## src/rtl/coef_pack_loader_if.sv

```systemverilog
// Coefficient loader bus: ROM read port plus valid/ready write port toward the operand RAM.
interface coef_pack_loader_if #(
    parameter int ELEM_W = 7,
    parameter int PACK   = 2,
    parameter int SRC_AW = 5,
    parameter int DST_AW = 4
);
    logic                     src_rd_en;
    logic [SRC_AW-1:0]        src_addr;
    logic [ELEM_W-1:0]        src_data;
    logic                     w_en;
    logic [DST_AW-1:0]        w_addr;
    logic [ELEM_W*PACK-1:0]   w_data;
    logic                     w_ready;

    // Loader side: issues ROM reads and write words
    modport master (
        output src_rd_en, src_addr,
        input  src_data,
        output w_en, w_addr, w_data,
        input  w_ready
    );

    // Memory side: ROM answers reads, destination accepts words
    modport slave (
        input  src_rd_en, src_addr,
        output src_data,
        input  w_en, w_addr, w_data,
        output w_ready
    );
endinterface

```

## src/rtl/coef_pack_loader.sv

```systemverilog
// Walks a ROWS x COLS coefficient matrix from a synchronous ROM in column- or
// row-major order, packs PACK elements per word (first element in the MSBs)
// and streams the words to the operand RAM over a valid/ready write port.
module coef_pack_loader #(
    parameter int ELEM_W = 7,
    parameter int PACK   = 2,
    parameter int ROWS   = 8,
    parameter int COLS   = 4,
    parameter int SRC_AW = 5,
    parameter int DST_AW = 4
) (
    input  logic                  clk,
    input  logic                  rst,
    input  logic                  start,
    input  logic                  mode,
    input  logic                  abort,
    output logic                  busy,
    output logic                  load_done,
    coef_pack_loader_if.master    bus
);

    localparam int NEL    = ROWS * COLS;
    localparam int NWORDS = NEL / PACK;
    localparam int WORD_W = ELEM_W * PACK;
    localparam int RW     = (ROWS > 1) ? $clog2(ROWS) : 1;
    localparam int CW     = (COLS > 1) ? $clog2(COLS) : 1;
    localparam int PW     = (PACK > 1) ? $clog2(PACK) : 1;

    typedef enum logic [1:0] {
        S_IDLE,
        S_READ,
        S_LAST,
        S_WRITE
    } state_t;

    state_t             state_q, state_d;
    logic               mode_q, mode_d;
    logic [RW-1:0]      row_q, row_d;
    logic [CW-1:0]      col_q, col_d;
    logic [PW-1:0]      rd_cnt_q, rd_cnt_d;
    logic [WORD_W-1:0]  pack_q, pack_d;
    logic               busy_q, busy_d;
    logic               done_q, done_d;
    logic               rd_en_q, rd_en_d;
    logic [SRC_AW-1:0]  src_addr_q, src_addr_d;
    logic               w_en_q, w_en_d;
    logic [DST_AW-1:0]  w_addr_q, w_addr_d;
    logic [WORD_W-1:0]  w_data_q, w_data_d;

    // Traversal position used for the next read; a run always begins at element 0
    logic               trav_mode;
    logic [RW-1:0]      base_row, row_nx;
    logic [CW-1:0]      base_col, col_nx;
    logic [SRC_AW-1:0]  cur_addr;
    logic [WORD_W-1:0]  shifted;

    // Next element position: wrapping row/col counters in the selected order
    always_comb begin
        trav_mode = (state_q == S_IDLE) ? mode : mode_q;
        base_row  = (state_q == S_IDLE) ? '0 : row_q;
        base_col  = (state_q == S_IDLE) ? '0 : col_q;
        cur_addr  = SRC_AW'(base_row) * SRC_AW'(COLS) + SRC_AW'(base_col);
        shifted   = (pack_q << ELEM_W) | WORD_W'(bus.src_data);
        row_nx    = base_row;
        col_nx    = base_col;
        if (!trav_mode) begin
            if (base_row == RW'(ROWS - 1)) begin
                row_nx = '0;
                col_nx = (base_col == CW'(COLS - 1)) ? '0 : base_col + 1'b1;
            end else begin
                row_nx = base_row + 1'b1;
            end
        end else begin
            if (base_col == CW'(COLS - 1)) begin
                col_nx = '0;
                row_nx = (base_row == RW'(ROWS - 1)) ? '0 : base_row + 1'b1;
            end else begin
                col_nx = base_col + 1'b1;
            end
        end
    end

    // Controller next state; abort overrides every transition
    always_comb begin
        state_d    = state_q;
        mode_d     = mode_q;
        row_d      = row_q;
        col_d      = col_q;
        rd_cnt_d   = rd_cnt_q;
        pack_d     = pack_q;
        busy_d     = busy_q;
        done_d     = done_q;
        rd_en_d    = rd_en_q;
        src_addr_d = src_addr_q;
        w_en_d     = w_en_q;
        w_addr_d   = w_addr_q;
        w_data_d   = w_data_q;

        if (abort) begin
            state_d = S_IDLE;
            busy_d  = 1'b0;
            rd_en_d = 1'b0;
            w_en_d  = 1'b0;
        end else begin
            case (state_q)
                S_IDLE: begin
                    if (start) begin
                        state_d    = S_READ;
                        mode_d     = mode;
                        done_d     = 1'b0;
                        busy_d     = 1'b1;
                        w_addr_d   = '0;
                        rd_cnt_d   = '0;
                        rd_en_d    = 1'b1;
                        src_addr_d = cur_addr;
                        row_d      = row_nx;
                        col_d      = col_nx;
                    end
                end
                S_READ: begin
                    // The ROM answers one cycle late, so each READ edge captures the
                    // previous read; the leading stale element falls off the top.
                    pack_d = shifted;
                    if (rd_cnt_q == PW'(PACK - 1)) begin
                        state_d = S_LAST;
                        rd_en_d = 1'b0;
                    end else begin
                        rd_cnt_d   = rd_cnt_q + 1'b1;
                        src_addr_d = cur_addr;
                        row_d      = row_nx;
                        col_d      = col_nx;
                    end
                end
                S_LAST: begin
                    w_data_d = shifted;
                    w_en_d   = 1'b1;
                    state_d  = S_WRITE;
                end
                S_WRITE: begin
                    if (bus.w_ready) begin
                        w_en_d = 1'b0;
                        if (w_addr_q == DST_AW'(NWORDS - 1)) begin
                            state_d = S_IDLE;
                            busy_d  = 1'b0;
                            done_d  = 1'b1;
                        end else begin
                            state_d    = S_READ;
                            w_addr_d   = w_addr_q + 1'b1;
                            rd_cnt_d   = '0;
                            rd_en_d    = 1'b1;
                            src_addr_d = cur_addr;
                            row_d      = row_nx;
                            col_d      = col_nx;
                        end
                    end
                end
                default: begin
                    state_d = S_IDLE;
                    busy_d  = 1'b0;
                    rd_en_d = 1'b0;
                    w_en_d  = 1'b0;
                end
            endcase
        end
    end

    // State and registered outputs, cleared asynchronously by reset
    always_ff @(posedge clk or negedge rst) begin
        if (!rst) begin
            state_q    <= S_IDLE;
            mode_q     <= 1'b0;
            row_q      <= '0;
            col_q      <= '0;
            rd_cnt_q   <= '0;
            pack_q     <= '0;
            busy_q     <= 1'b0;
            done_q     <= 1'b0;
            rd_en_q    <= 1'b0;
            src_addr_q <= '0;
            w_en_q     <= 1'b0;
            w_addr_q   <= '0;
            w_data_q   <= '0;
        end else begin
            state_q    <= state_d;
            mode_q     <= mode_d;
            row_q      <= row_d;
            col_q      <= col_d;
            rd_cnt_q   <= rd_cnt_d;
            pack_q     <= pack_d;
            busy_q     <= busy_d;
            done_q     <= done_d;
            rd_en_q    <= rd_en_d;
            src_addr_q <= src_addr_d;
            w_en_q     <= w_en_d;
            w_addr_q   <= w_addr_d;
            w_data_q   <= w_data_d;
        end
    end

    assign busy          = busy_q;
    assign load_done     = done_q;
    assign bus.src_rd_en = rd_en_q;
    assign bus.src_addr  = src_addr_q;
    assign bus.w_en      = w_en_q;
    assign bus.w_addr    = w_addr_q;
    assign bus.w_data    = w_data_q;

endmodule

```

## src/flat_wrapper.sv

```systemverilog
// flat-port wrapper written by rule: the top's interface ports become plain ports
module coef_pack_loader_flat 
#(
    parameter int ELEM_W = 7,
    parameter int PACK   = 2,
    parameter int ROWS   = 8,
    parameter int COLS   = 4,
    parameter int SRC_AW = 5,
    parameter int DST_AW = 4
)
  (clk, rst, start, mode, abort, busy, load_done, bus_src_rd_en, bus_src_addr, bus_src_data, bus_w_en, bus_w_addr, bus_w_data, bus_w_ready);
  coef_pack_loader_if #(.ELEM_W(ELEM_W), .PACK(PACK), .SRC_AW(SRC_AW), .DST_AW(DST_AW)) bus_i ();
  input  logic clk;
  input  logic rst;
  input  logic start;
  input  logic mode;
  input  logic abort;
  output logic busy;
  output logic load_done;
  output wire logic [$bits(bus_i.src_rd_en)-1:0] bus_src_rd_en;
  output wire logic [$bits(bus_i.src_addr)-1:0] bus_src_addr;
  input wire logic [$bits(bus_i.src_data)-1:0] bus_src_data;
  output wire logic [$bits(bus_i.w_en)-1:0] bus_w_en;
  output wire logic [$bits(bus_i.w_addr)-1:0] bus_w_addr;
  output wire logic [$bits(bus_i.w_data)-1:0] bus_w_data;
  input wire logic [$bits(bus_i.w_ready)-1:0] bus_w_ready;
  assign bus_src_rd_en = bus_i.src_rd_en;
  assign bus_src_addr = bus_i.src_addr;
  assign bus_i.src_data = bus_src_data;
  assign bus_w_en = bus_i.w_en;
  assign bus_w_addr = bus_i.w_addr;
  assign bus_w_data = bus_i.w_data;
  assign bus_i.w_ready = bus_w_ready;
  coef_pack_loader #(.ELEM_W(ELEM_W), .PACK(PACK), .ROWS(ROWS), .COLS(COLS), .SRC_AW(SRC_AW), .DST_AW(DST_AW)) u_core (.clk(clk), .rst(rst), .start(start), .mode(mode), .abort(abort), .busy(busy), .load_done(load_done), .bus(bus_i));
endmodule
```

## config.mk

```make
export PLATFORM = ihp-sg13g2
export DESIGN_NAME = coef_pack_loader_flat
export DESIGN_NICKNAME = d
export VERILOG_FILES = /design/src/rtl/coef_pack_loader_if.sv /design/src/rtl/coef_pack_loader.sv /design/src/flat_wrapper.sv
export SDC_FILE = /design/constraint.sdc
export NUM_CORES = 1
export LEC_CHECK = 0
export ABC_AREA = 1
export BUFFER_PORTS_ARGS = -buffer_cell sg13g2_buf_2
export CAP_MARGIN = 15
export CELL_PAD_IN_SITES_DETAIL_PLACEMENT = 1
export CELL_PAD_IN_SITES_GLOBAL_PLACEMENT = 1
export CORE_ASPECT_RATIO = 0.75
export CORE_MARGIN = 30
export CORE_UTILIZATION = 25
export DETAILED_ROUTE_END_ITERATION = 12
export PLACE_DENSITY = 0.49
export SKIP_LAST_GASP = 1
export SLEW_MARGIN = 20
export SYNTH_ARGS = -nofsm -noshare
export SYNTH_HDL_FRONTEND = slang
export SYNTH_SLANG_ARGS = --single-unit
```

## constraint.sdc

```tcl
create_clock -name clk -period 1.4 [get_ports clk]
set_clock_uncertainty 0.05 [all_clocks]
set_input_delay 0.42 -clock clk [delete_from_list [all_inputs] [get_ports clk]]
set_output_delay 0.42 -clock clk [all_outputs]
set_load 0.02 [all_outputs]
```

## ihp-sg13g2_excerpts/config.mk

```make
# Some lines of ihp-sg13g2/config.mk
# A value set with ?= is a default, which the design's own settings replace.
export DONT_USE_CELLS += \
sg13g2_lgcp_1 \
sg13g2_sighold \
sg13g2_slgcp_1 \
sg13g2_dfrbp_2
export IO_PLACER_V ?= Metal2
export IO_PLACER_H ?= Metal3
export MIN_ROUTING_LAYER    ?= Metal2
export MAX_ROUTING_LAYER    ?= Metal5
```

## ihp-sg13g2_excerpts/tech.lef

```lef
# Some lines of ihp-sg13g2/lef/sg13g2_tech.lef
LAYER Metal2
  TYPE ROUTING ;
  DIRECTION VERTICAL ;
  PITCH 0.48 ;
  WIDTH 0.20 ;
END Metal2
LAYER Metal3
  TYPE ROUTING ;
  DIRECTION HORIZONTAL ;
  PITCH 0.42 ;
  WIDTH 0.20 ;
END Metal3
LAYER Metal4
  TYPE ROUTING ;
  DIRECTION VERTICAL ;
  PITCH 0.48 ;
  WIDTH 0.20 ;
END Metal4
LAYER Metal5
  TYPE ROUTING ;
  DIRECTION HORIZONTAL ;
  PITCH 0.42 ;
  WIDTH 0.20 ;
END Metal5
# Some lines of ihp-sg13g2/lef/sg13g2_stdcell.lef
SITE CoreSite
  CLASS CORE ;
  SIZE 0.48 BY 3.78 ;
END CoreSite
```

## ihp-sg13g2_excerpts/setRC.tcl

```tcl
# Some lines of ihp-sg13g2/setRC.tcl
# Resistance in kohm and capacitance in pF, per um of wire. Final timing uses extracted values instead.
set_layer_rc -layer Metal2 -resistance 2.53519E-03 -capacitance 1.69121E-04
set_layer_rc -layer Metal3 -resistance 1.54329E-03 -capacitance 1.82832E-04
set_layer_rc -layer Metal4 -resistance 6.31424E-04 -capacitance 1.66454E-04
set_layer_rc -layer Metal5 -resistance 6.84051E-04 -capacitance 8.57431E-05
set_wire_rc -signal -resistance 2.07259E-03 -capacitance 1.73072E-04
set_wire_rc -clock -resistance 2.48603E-03 -capacitance 1.44812E-04
```

## ihp-sg13g2_excerpts/cells.lib

```liberty
/* Excerpt of the cell library that the flow read, with its values unchanged. It holds, for a
   selection of cell families, the type with the most total area after synthesis of run 1. Some
   cells of the worst setup path after synthesis of run 1 are included. Some of that path's arcs
   have their delay table, with only the index points near the path's slews and loads. Where several
   tables fit an arc's edges, the slowest sets its delay; tables that set no delay on this path are
   left out. The other tables are samples, cut to their first index points. Other cells, attributes
   and tables are omitted. */
/* ihp-sg13g2/lib/sg13g2_stdcell_typ_1p20V_25C.lib */
library (sg13g2_stdcell_typ_1p20V_25C) {
  delay_model : table_lookup;
  capacitive_load_unit (1,pf);
  leakage_power_unit : "1pW";
  time_unit : "1ns";
  voltage_unit : "1V";
  input_threshold_pct_fall : 50;
  input_threshold_pct_rise : 50;
  nom_temperature : 25;
  nom_voltage : 1.2;
  output_threshold_pct_fall : 50;
  output_threshold_pct_rise : 50;
  slew_lower_threshold_pct_fall : 20;
  slew_lower_threshold_pct_rise : 20;
  slew_upper_threshold_pct_fall : 80;
  slew_upper_threshold_pct_rise : 80;
  operating_conditions (sg13g2_stdcell_typ_1p20V_25C) {
    process : 1;
    temperature : 25;
    voltage : 1.2;
  }
  lu_table_template (TIMING_DELAY_7x7ds1) {
    variable_1 : input_net_transition;
    variable_2 : total_output_net_capacitance;
  }
  power_lut_template (passive_POWER_7x1ds1) {
    variable_1 : input_transition_time;
  }
  cell (sg13g2_buf_8) {
    area : 23.5872;
    pin (X) {
      direction : "output";
      function : "A";
      timing () {
        related_pin : "A";
        timing_sense : positive_unate;
        timing_type : combinational;
        cell_fall (TIMING_DELAY_7x7ds1) {
          index_1 ("0.0966, 0.174");
          index_2 ("0.001, 0.1872");
          values ( \
            "0.100198, 0.166951", \
            "0.124937, 0.193854" \
          );
        }
      }
    }
    pin (A) {
      direction : "input";
      capacitance : 0.00856578;
    }
  }
  cell (sg13g2_dfrbpq_1) {
    area : 48.9888;
    cell_leakage_power : 510.516;
    pin (Q) {
      direction : "output";
      function : "IQ";
    }
    pin (CLK) {
      direction : "input";
      capacitance : 0.00276968;
      internal_power () {
        rise_power (passive_POWER_7x1ds1) {
          index_1 ("0.0186, 0.0966, 0.174");
          values ( \
            "0.0110468, 0.0106605, 0.0106869" \
          );
        }
      }
    }
    pin (D) {
      direction : "input";
      capacitance : 0.00141962;
    }
    pin (RESET_B) {
      direction : "input";
      capacitance : 0.00508666;
    }
    ff (IQ,IQN) {
      clear : "RESET_B'";
      clocked_on : "CLK";
      next_state : "D";
    }
  }
  cell (sg13g2_mux2_1) {
    area : 18.144;
    cell_leakage_power : 246.339;
    pin (X) {
      direction : "output";
      function : "(!S*A0)+(S*A1)";
    }
    pin (A0) {
      direction : "input";
      capacitance : 0.00278055;
    }
    pin (A1) {
      direction : "input";
      capacitance : 0.00288461;
    }
    pin (S) {
      direction : "input";
      capacitance : 0.00505031;
    }
  }
  cell (sg13g2_nand2_2) {
    area : 10.8864;
    cell_leakage_power : 160.595;
    pin (Y) {
      direction : "output";
      function : "!(A*B)";
    }
    pin (A) {
      direction : "input";
      capacitance : 0.00559162;
    }
    pin (B) {
      direction : "input";
      capacitance : 0.00571313;
    }
  }
  cell (sg13g2_nand2b_1) {
    area : 9.072;
    pin (Y) {
      direction : "output";
      function : "!(!A_N*B)";
      timing () {
        related_pin : "A_N";
        timing_sense : positive_unate;
        timing_type : combinational;
        cell_rise (TIMING_DELAY_7x7ds1) {
          index_1 ("0.0186, 0.0966");
          index_2 ("0.001, 0.0234");
          values ( \
            "0.0520899, 0.117563", \
            "0.0854411, 0.151485" \
          );
        }
      }
    }
    pin (A_N) {
      direction : "input";
      capacitance : 0.00224218;
    }
    pin (B) {
      direction : "input";
      capacitance : 0.00302537;
    }
  }
  cell (sg13g2_nand3_1) {
    area : 9.072;
    pin (Y) {
      direction : "output";
      function : "!(A*B*C)";
      timing () {
        related_pin : "A";
        timing_sense : negative_unate;
        timing_type : combinational;
        cell_fall (TIMING_DELAY_7x7ds1) {
          index_1 ("0.0186, 0.0966");
          index_2 ("0.001, 0.0234");
          values ( \
            "0.0439296, 0.180243", \
            "0.0694206, 0.217081" \
          );
        }
      }
    }
    pin (A) {
      direction : "input";
      capacitance : 0.00287977;
    }
    pin (B) {
      direction : "input";
      capacitance : 0.00300949;
    }
    pin (C) {
      direction : "input";
      capacitance : 0.00297917;
    }
  }
  cell (sg13g2_nor2_2) {
    area : 10.8864;
    pin (Y) {
      direction : "output";
      function : "!(A+B)";
      timing () {
        related_pin : "B";
        timing_sense : negative_unate;
        timing_type : combinational;
        cell_rise (TIMING_DELAY_7x7ds1) {
          index_1 ("0.0186, 0.0966, 0.174");
          index_2 ("0.001, 0.0234");
          values ( \
            "0.0310609, 0.0993172", \
            "0.0515849, 0.133242", \
            "0.062146, 0.161613" \
          );
        }
      }
    }
    pin (A) {
      direction : "input";
      capacitance : 0.00580332;
    }
    pin (B) {
      direction : "input";
      capacitance : 0.00560432;
    }
  }
  cell (sg13g2_o21ai_1) {
    area : 9.072;
    cell_leakage_power : 126.64;
    pin (Y) {
      direction : "output";
      function : "!((A1+A2)*B1)";
      timing () {
        related_pin : "B1";
        timing_sense : negative_unate;
        timing_type : combinational;
        when : "(!A1 * A2)";
        cell_fall (TIMING_DELAY_7x7ds1) {
          index_1 ("0.0186, 0.0966");
          index_2 ("0.001, 0.0234");
          values ( \
            "0.0305325, 0.125421", \
            "0.0513187, 0.164905" \
          );
        }
      }
    }
    pin (A1) {
      direction : "input";
      capacitance : 0.00337155;
    }
    pin (A2) {
      direction : "input";
      capacitance : 0.0033406;
    }
    pin (B1) {
      direction : "input";
      capacitance : 0.00320963;
    }
  }
}
```

The excerpt's cells in the synthesized netlist of run 1
{"cell_type": "dfrbpq_1", "count": 43, "area_um2": 2106.5}
{"cell_type": "nand2_2", "count": 33, "area_um2": 359.3}
{"cell_type": "o21ai_1", "count": 24, "area_um2": 217.7}
{"cell_type": "mux2_1", "count": 7, "area_um2": 127.0}
{"cell_type": "nand3_1", "count": 8, "area_um2": 72.6}
{"cell_type": "buf_8", "count": 2, "area_um2": 47.2}
{"cell_type": "nand2b_1", "count": 4, "area_um2": 36.3}
{"cell_type": "nor2_2", "count": 3, "area_um2": 32.7}
{"cell_type": "other types (14)", "count": 104, "area_um2": 772.9}
{"cell_type": "all cells", "count": 228, "area_um2": 3772.1}

Cell delays on the worst setup path before layout of run 1
No wires, ideal clock.
{"block": "synth_path_start", "kind": "input -> register", "input_arrival_ns": 0.4200}
{"cell_type": "nand2b_1", "pins": "A_N->Y", "edge_in_out": "rise->rise", "input_transition_ns": 0.0000, "load_pF": 0.0058, "arc_delay_ns": 0.0583}
{"cell_type": "o21ai_1", "pins": "B1->Y", "edge_in_out": "rise->fall", "input_transition_ns": 0.0408, "load_pF": 0.0172, "arc_delay_ns": 0.1088}
{"cell_type": "nor2_2", "pins": "B->Y", "edge_in_out": "fall->rise", "input_transition_ns": 0.1160, "load_pF": 0.0115, "arc_delay_ns": 0.0947}
{"cell_type": "nand3_1", "pins": "A->Y", "edge_in_out": "rise->fall", "input_transition_ns": 0.0803, "load_pF": 0.0084, "arc_delay_ns": 0.1122}
{"cell_type": "buf_8", "pins": "A->X", "edge_in_out": "fall->fall", "input_transition_ns": 0.1009, "load_pF": 0.0550, "arc_delay_ns": 0.1210}
{"cell_type": "nand2_2", "pins": "A->Y", "edge_in_out": "fall->rise", "input_transition_ns": 0.0383, "load_pF": 0.0060, "arc_delay_ns": 0.0330}
{"cell_type": "nand2_2", "pins": "B->Y", "edge_in_out": "rise->fall", "input_transition_ns": 0.0383, "load_pF": 0.0014, "arc_delay_ns": 0.0405}
{"block": "synth_capture", "arrival_time_ns": 0.9884, "required_ns": 1.2317, "slack_ns": 0.2433}

==> results of run 1 <==
logic make-up (layout without fill, tap and decap cells):
logic type                Yosys count  count (layout)  share of synthesized area [%]
xor gates and xnor gates            2               2                          0.770
AOI/OAI and AO/OA                  31              31                           7.60
buffers and inverters              29             103                           5.53
muxes                               7               7                           3.37
DFF                                43              43                           55.8
and+or+nand+nor                   116             116                           26.9
flip-flops by register name, summed over array words and instances, names as in the netlist:
| register | cells |
|---|---|
| u_core.state_q | 2 |
| u_core.busy | 1 |
| u_core.bus.src_rd_en | 1 |
| u_core.bus.w_addr | 4 |
| u_core.mode_q | 1 |
| u_core.pack_q | 7 |
| u_core.rd_cnt_q | 1 |
| u_core.col_q | 2 |
| u_core.bus.w_en | 1 |
| u_core.load_done | 1 |
| u_core.bus.src_addr | 5 |
| u_core.bus.w_data | 14 |
| u_core.row_q | 3 |
cell type report:
cell class	count	area (um2)	share of cell area, %
Clock buffer	9	212	4.68
Clock inverter	5	27.2	0.600
Inverter	24	140	3.08
Multi-Input combinational cell	156	1460	32.1
Sequential cell	43	2110	46.4
Timing Repair Buffer	65	595	13.1
Yosys cell counts:
library cell	n	area (um2)
buf_1	3	21.8
mux2_1	7	127
nand2_1	45	327
nor3_1	3	27.2
nand3_1	8	72.6
nor2b_1	4	36.3
dfrbpq_1	43	2110
o21ai_1	24	218
inv_4	1	10.9
xor2_1	1	14.5
nor2b_2	1	12.7
and2_1	1	9.07
nand2b_1	4	36.3
buf_8	2	47.2
nand2_2	33	359
xnor2_1	1	14.5
inv_1	21	114
nor2_2	3	32.7
nor2_1	14	102
inv_2	2	14.5
a21oi_2	1	14.5
a21oi_1	6	54.4
power by group through the flow:
| stage | Sequential, uW | Combinational [uW] | Clock [uW] |
|---|---|---|---|
| after floorplan | 2650 | 815 | 0 |
| after global placement | 2530 | 1450 | 0 |
| after detailed placement | 2540 | 1450 | 0 |
| after CTS | 2530 | 1460 | 852 |
| after global routing | 2570 | 1590 | 895 |
| final | 2520 | 1410 | 823 |
metal layers:
| layer | up-vias | GRT usage (%) |
|---|---|---|
| Metal5 | - | 0 |
| Metal4 | 0 | 0 |
| Metal3 | 2 | 5.86 |
| Metal2 | 736 | 7.08 |
| Metal1 | 899 | - |
critical path, cell delays in order (launching register included):
cell	delay, ps
dfrbpq_1	220
nand2_2	70
inv_2	60
nand2b_1	70
o21ai_1	80
buf_1	120
nor2b_1	110
nand2_2	150
inv_2	70
nand2_1	50
o21ai_1	40
how the worst max path moves through the flow:
stage                            startpoint                     end  slack, ps  depth (start not counted)
after floorplan                 bus_w_ready  u_core.bus.src_addr[0]        240                          7
after global placement          bus_w_ready    u_core.bus.w_addr[3]         20                          9
after detailed placement        bus_w_ready    u_core.bus.w_addr[3]         40                          9
after CTS                 u_core.state_q[1]    u_core.bus.w_addr[3]        130                         10
after global routing      u_core.state_q[0]    u_core.bus.w_addr[3]          8                         10
final                     u_core.state_q[0]    u_core.bus.w_addr[3]        170                         10
stage by stage:
stage	cells	power (uW)	worst slack, ps
after floorplan	228	3460	243
after global placement	288	3980	16.4
after detailed placement	288	3990	38.6
after CTS	302	4840	135
after global routing	302	5050	7.79
final	302	4760	172
==> flow_metrics.env, run 1 <==
export IMPL_nWellTaps=0
export IMPL_first_global_vias=1880
export IMPL_place_port_buffers=39
export IMPL_outcome="finished clean"
export IMPL_crit_path_start_kind="flip-flop"
export IMPL_wl_um=7770
export IMPL_drv_fanout=0
export IMPL_drive_above_1_share_pct=32.8
export IMPL_grt_max_degree=9
export IMPL_start_util_pct=25.2
export IMPL_combPwrFrac_pct=29.7
export IMPL_routedLengthmetal2_um=3920
export IMPL_mappedNetlistArea_mm2=0.00377
export IMPL_final_common_cell="nand2_1"
export IMPL_n_antenna_cell=0
export IMPL_hold_worst_slack_ps=234
export IMPL_ctsHoldBuffers=0
export IMPL_grt_setup_unrepaired="false"
export IMPL_min_path_type="flip-flop to flip-flop"
export IMPL_layout_common_cells="45 x nand2_1, 43 x buf_2, 42 x dfrbpq_1, 33 x nand2_2, 26 x inv_1"
export IMPL_dr_iter_0_viols=17
export IMPL_place_hpwl_um=6130
export IMPL_netSwitchingFraction_pct=28.8
export IMPL_synth_cell_type_count=22
export IMPL_drcViolationCount=0
export IMPL_timing_rr_end="u_core.bus.w_addr[3]"
export IMPL_worstMarginPinSlew_ps=268
export IMPL_clockBufferDepth=2
export IMPL_metal4_wirelength_um=10
export IMPL_post_route_cell_area_mm2=0.00454
export IMPL_final_hold_violation_count=0
export IMPL_clk_transition_reported_paths_ps=30
export IMPL_final_min_clock_period_ps=1230
export IMPL_core_mm2=0.0150
export IMPL_tritoncts="built"
export IMPL_die_width_um=202
export IMPL_cp_data_arrival_time_ps=1230
export IMPL_core_utilization_of_the_finished_layout_pct=30.3
export IMPL_worstHoldStart="u_core.bus.src_rd_en"
export IMPL_setup_tns_final_ps=0
export IMPL_synth_cells=228
export IMPL_power_density_mw_per_mm2=1050
export IMPL_synth_yosys_seq_area_share_pct=55.8
export IMPL_irDropWorstVdd_uv=10200
export IMPL_slew_limit_headroom_pct=89.3
export IMPL_part_of_the_total_power_dissipated_in_sequential_elements_pct=52.9
export IMPL_cellInternalPower_uw=3380
export IMPL_length_in_cells_of_the_worst_reg_to_reg_path=10
export IMPL_grt_antenna_before_repair=0
export IMPL_yosys_warnings=1
export IMPL_gp_congestion=0.491
export IMPL_die_y_um=166
export IMPL_floorplan_io_pins=40
export IMPL_fmax_mhz=815
export IMPL_synth_seq_cells=43
export IMPL_fillers=1112
export IMPL_final_period_util_pct=87.7
export IMPL_grt_util_all_layers_pct=3.21
export IMPL_detail_route_antenna_nets=0
export IMPL_dieArea_mm2=0.0336
export IMPL_final_setup_violation_count=0
export IMPL_root_buffer="buf_8"
export IMPL_cts_repair_resized=0
export IMPL_nature_of_the_critical_path_endpoint="flip-flop"
export IMPL_clock_power_share_pct=17.3
export IMPL_place_area_mm2=0.00430
export IMPL_firstDrtPassIters=3
export IMPL_route_top_layer_used="Metal4"
export IMPL_path_max_fanout=7
export IMPL_globalRouteOverflowTotal=0
export IMPL_grt_first_pass_wirelength_um=12000
export IMPL_min_to="u_core.bus.src_rd_en"
export IMPL_clock_tree_sinks=43
export IMPL_floorplan_rows=28
export IMPL_syn_avg_cell_area_um2=16.5
export IMPL_regToRegSetupSlack_ps=170
export IMPL_critPathKind="flip-flop to flip-flop"
export IMPL_finish_net_count=312
export IMPL_final_max_slew_viol_count=0
export IMPL_p_switching_uw=1370
export IMPL_regToRegStartpoint="u_core.state_q[0]"
export IMPL_clock_buffers_created_by_tritoncts=9
export IMPL_whs_path_cells=2
export IMPL_max_cap_violations=0
export IMPL_htree_num_levels=3
export IMPL_cts_setup_buffers=0
export IMPL_area_growth_pct=20.3
export IMPL_crit_required_ps=1400
export IMPL_metal3WireLength_um=3840
export IMPL_vias_after_detailed_routing=1637
export IMPL_post_drt_wl_per_cell_um=25.7
export IMPL_clkLatencyLatePin_ps=180
export IMPL_vias_per_cell=5.42
export IMPL_synth_net_count=241
export IMPL_p_leak_uw=0.648
No activity file was read; power rests on OpenSTA's default activity.
==> run 2, diff against run 1 <==
==> constraint.sdc (replaced) <==
create_clock -name clk -period 1.35 [get_ports clk]
set_clock_uncertainty 0.05 [all_clocks]
set_input_delay 0.405 -clock clk [delete_from_list [all_inputs] [get_ports clk]]
set_output_delay 0.405 -clock clk [all_outputs]
set_load 0.02 [all_outputs]
==> run 2 against run 1 <==
Against the previous run: global-route usage hardly changed; largest cell class unchanged; register-to-register slack worse by 20 ps; combinational power up 4%; critical endpoint is now u_core.mode_q; largest power group unchanged; count of clock-buffer cells in the layout is the same; clock power rose by 2%; via count up 0.79%; first-iteration DRC count increased by 5.9%; worst hold slack improved by 0.83 ps; critical path type unchanged; sequential share of layout area stayed put; sequential cell count unchanged.
==> flow_metrics.env, run 2 (synthesis results as in run 1) <==
export IMPL_routedLengthmetal2_um=3630
export IMPL_detail_route_antenna_nets=0
export IMPL_globalRoutemetal3Util_pct=6.12
export IMPL_floorplan_io_pins=40
export IMPL_post_drt_wl_per_cell_um=24.7
export IMPL_clk_transition_reported_paths_ps=30
export IMPL_layout_common_cells="45 x nand2_1, 45 x buf_2, 42 x dfrbpq_1, 33 x nand2_2, 26 x inv_1"
export IMPL_dr_iter_0_viols=18
export IMPL_min_path_type="flip-flop to flip-flop"
export IMPL_globalRouteOverflowTotal=0
export IMPL_floorplan_rows=28
export IMPL_final_max_slew_viol_count=0
export IMPL_wl_um=7550
export IMPL_drive_above_1_share_pct=32.1
export IMPL_drcViolationCount=0
export IMPL_dieArea_mm2=0.0336
export IMPL_outcome="finished clean"
export IMPL_final_min_clock_period_ps=1190
export IMPL_globalRoutemetal4Util_pct=0
export IMPL_place_port_buffers=39
export IMPL_final_hold_violation_count=0
export IMPL_grt_util_all_layers_pct=3.18
export IMPL_drv_fanout=0
export IMPL_vias_per_cell=5.41
export IMPL_die_y_um=166
export IMPL_finish_net_count=315
export IMPL_grt_max_degree=9
export IMPL_core_utilization_of_the_finished_layout_pct=30.3
export IMPL_fillers=1108
export IMPL_pre_cts_ws_ps=4.55
export IMPL_dp_cells=289
export IMPL_core_mm2=0.0150
export IMPL_worstMarginPinSlew_ps=253
export IMPL_ctsHoldBuffers=0
export IMPL_grt_util_metal2_pct=6.60
export IMPL_cellInternalPower_uw=3510
export IMPL_tritoncts="built"
export IMPL_gp_congestion=0.486
export IMPL_crit_required_ps=1340
export IMPL_clock_tree_sinks=43
export IMPL_p_leak_uw=0.647
export IMPL_grt_setup_unrepaired="false"
export IMPL_critPathKind="flip-flop to flip-flop"
export IMPL_metal4_wirelength_um=34
export IMPL_power_density_mw_per_mm2=1080
export IMPL_fmax_mhz=838
export IMPL_finalNonFillerCells=305
export IMPL_htree_num_levels=3
export IMPL_slew_limit_headroom_pct=89.9
export IMPL_start_util_pct=25.2
export IMPL_n_antenna_cell=0
export IMPL_part_of_the_total_power_dissipated_in_sequential_elements_pct=53.1
export IMPL_irDropWorstVdd_uv=19700
export IMPL_place_hpwl_um=6090
export IMPL_final_critical_path_setup_slack_ps=156
export IMPL_die_width_um=202
export IMPL_final_period_util_pct=88.4
export IMPL_netSwitchingFraction_pct=28.6
export IMPL_max_reg_flops=14
export IMPL_first_global_vias=1920
export IMPL_area_growth_pct=20.3
export IMPL_final_setup_violation_count=0
export IMPL_combPwrFrac_pct=29.9
export IMPL_grt_antenna_before_repair=0
export IMPL_vias_after_detailed_routing=1650
export IMPL_max_cap_violations=0
export IMPL_post_route_cell_area_mm2=0.00454
export IMPL_firstDrtPassIters=4
export IMPL_place_area_mm2=0.00428
export IMPL_grt_first_pass_wirelength_um=12100
export IMPL_metal3WireLength_um=3890
export IMPL_nature_of_the_critical_path_endpoint="flip-flop"
export IMPL_grt_busiest_layer="Metal2"
export IMPL_clock_buffers_created_by_tritoncts=9
export IMPL_clkLatencyLatePin_ps=170
export IMPL_cp_data_arrival_time_ps=1180
export IMPL_clockBufferDepth=2
export IMPL_clock_power_share_pct=17.1
export IMPL_crit_path_start_kind="flip-flop"
export IMPL_nWellTaps=0
export IMPL_path_max_fanout=5
export IMPL_root_buffer="buf_8"
export IMPL_p_switching_uw=1410
==> run 2: cell types whose count changed in the layout (fill, tap and decap cells not counted) <==
| cell | before | now |
|---|---|---|
| nor2b_2 | 1 | 2 |
| nor2b_1 | 4 | 3 |
| buf_4 | 4 | 0 |
| buf_1 | 17 | 22 |
| buf_2 | 43 | 45 |
==> run 2: area by class of cell <==
type	instances	area (um2)	share of cell area, %
sequential	43	2110	46.4
multi-input combinational	156	1460	32.2
timing repair buffer	68	591	13.0
clock buffer	9	212	4.68
inverter	24	140	3.08
clock inverter	5	27.2	0.600
==> run 2: power by group through the flow <==
stage	Combinational, uW	Sequential, uW	Clock (uW)
6_report	1470	2610	839
5_1_grt	1670	2660	915
4_1_cts	1500	2620	864
3_5_place_dp	1490	2640	0
3_3_place_gp	1480	2640	0
2_1_floorplan	845	2750	0
==> run 2: path summary, 6_finish.rpt <==
kind / end / slack [ps] / from / cells past startpoint
min: u_core.load_done / 240 / u_core.load_done / 2
max in group asynchronous: u_core.col_q[0] / 500 / rst / 2
min reg2reg: u_core.load_done / 240 / u_core.load_done / 2
min in group asynchronous: u_core.bus.w_data[1] / 420 / rst / 1
max reg2reg: u_core.mode_q / 160 / u_core.state_q[0] / 9
max: u_core.mode_q / 160 / u_core.state_q[0] / 9
==> run 2: through the flow <==
step | TNS (ps) | power [uW] | hold WS, ps
floorplan | 0 | 3590 | 218
global placement | -0.454 | 4120 | 227
detailed placement | 0 | 4130 | 230
CTS | 0 | 4990 | 240
global route | 0 | 5240 | 255
finish | 0 | 4920 | 235
==> run 2: what timing repair did <==
| action | 4_1_cts | 5_1_grt |
|---|---|---|
| setup buffers | 0 | 2 |
| resized for setup | 0 | 2 |
| setup endpoints to repair | 0 | 3 |
| hold endpoints to repair | 0 | 0 |
==> run 2: layer usage <==
layer   part of all wire (%)  up-vias
Metal3                    51        5
Metal4                  0.45        0
Metal5                     0        -
Metal2                    48      740
Metal1                     -      905
==> run 2: critical path: stages, from the launching register on <==
cell and delay [ps]:
dfrbpq_1 240, nand2_2 100, inv_2 70, nand2b_1 90
o21ai_1 80, buf_1 160, nor2b_2 60, nand2_1 90
nand2_1 70, o21ai_1 40
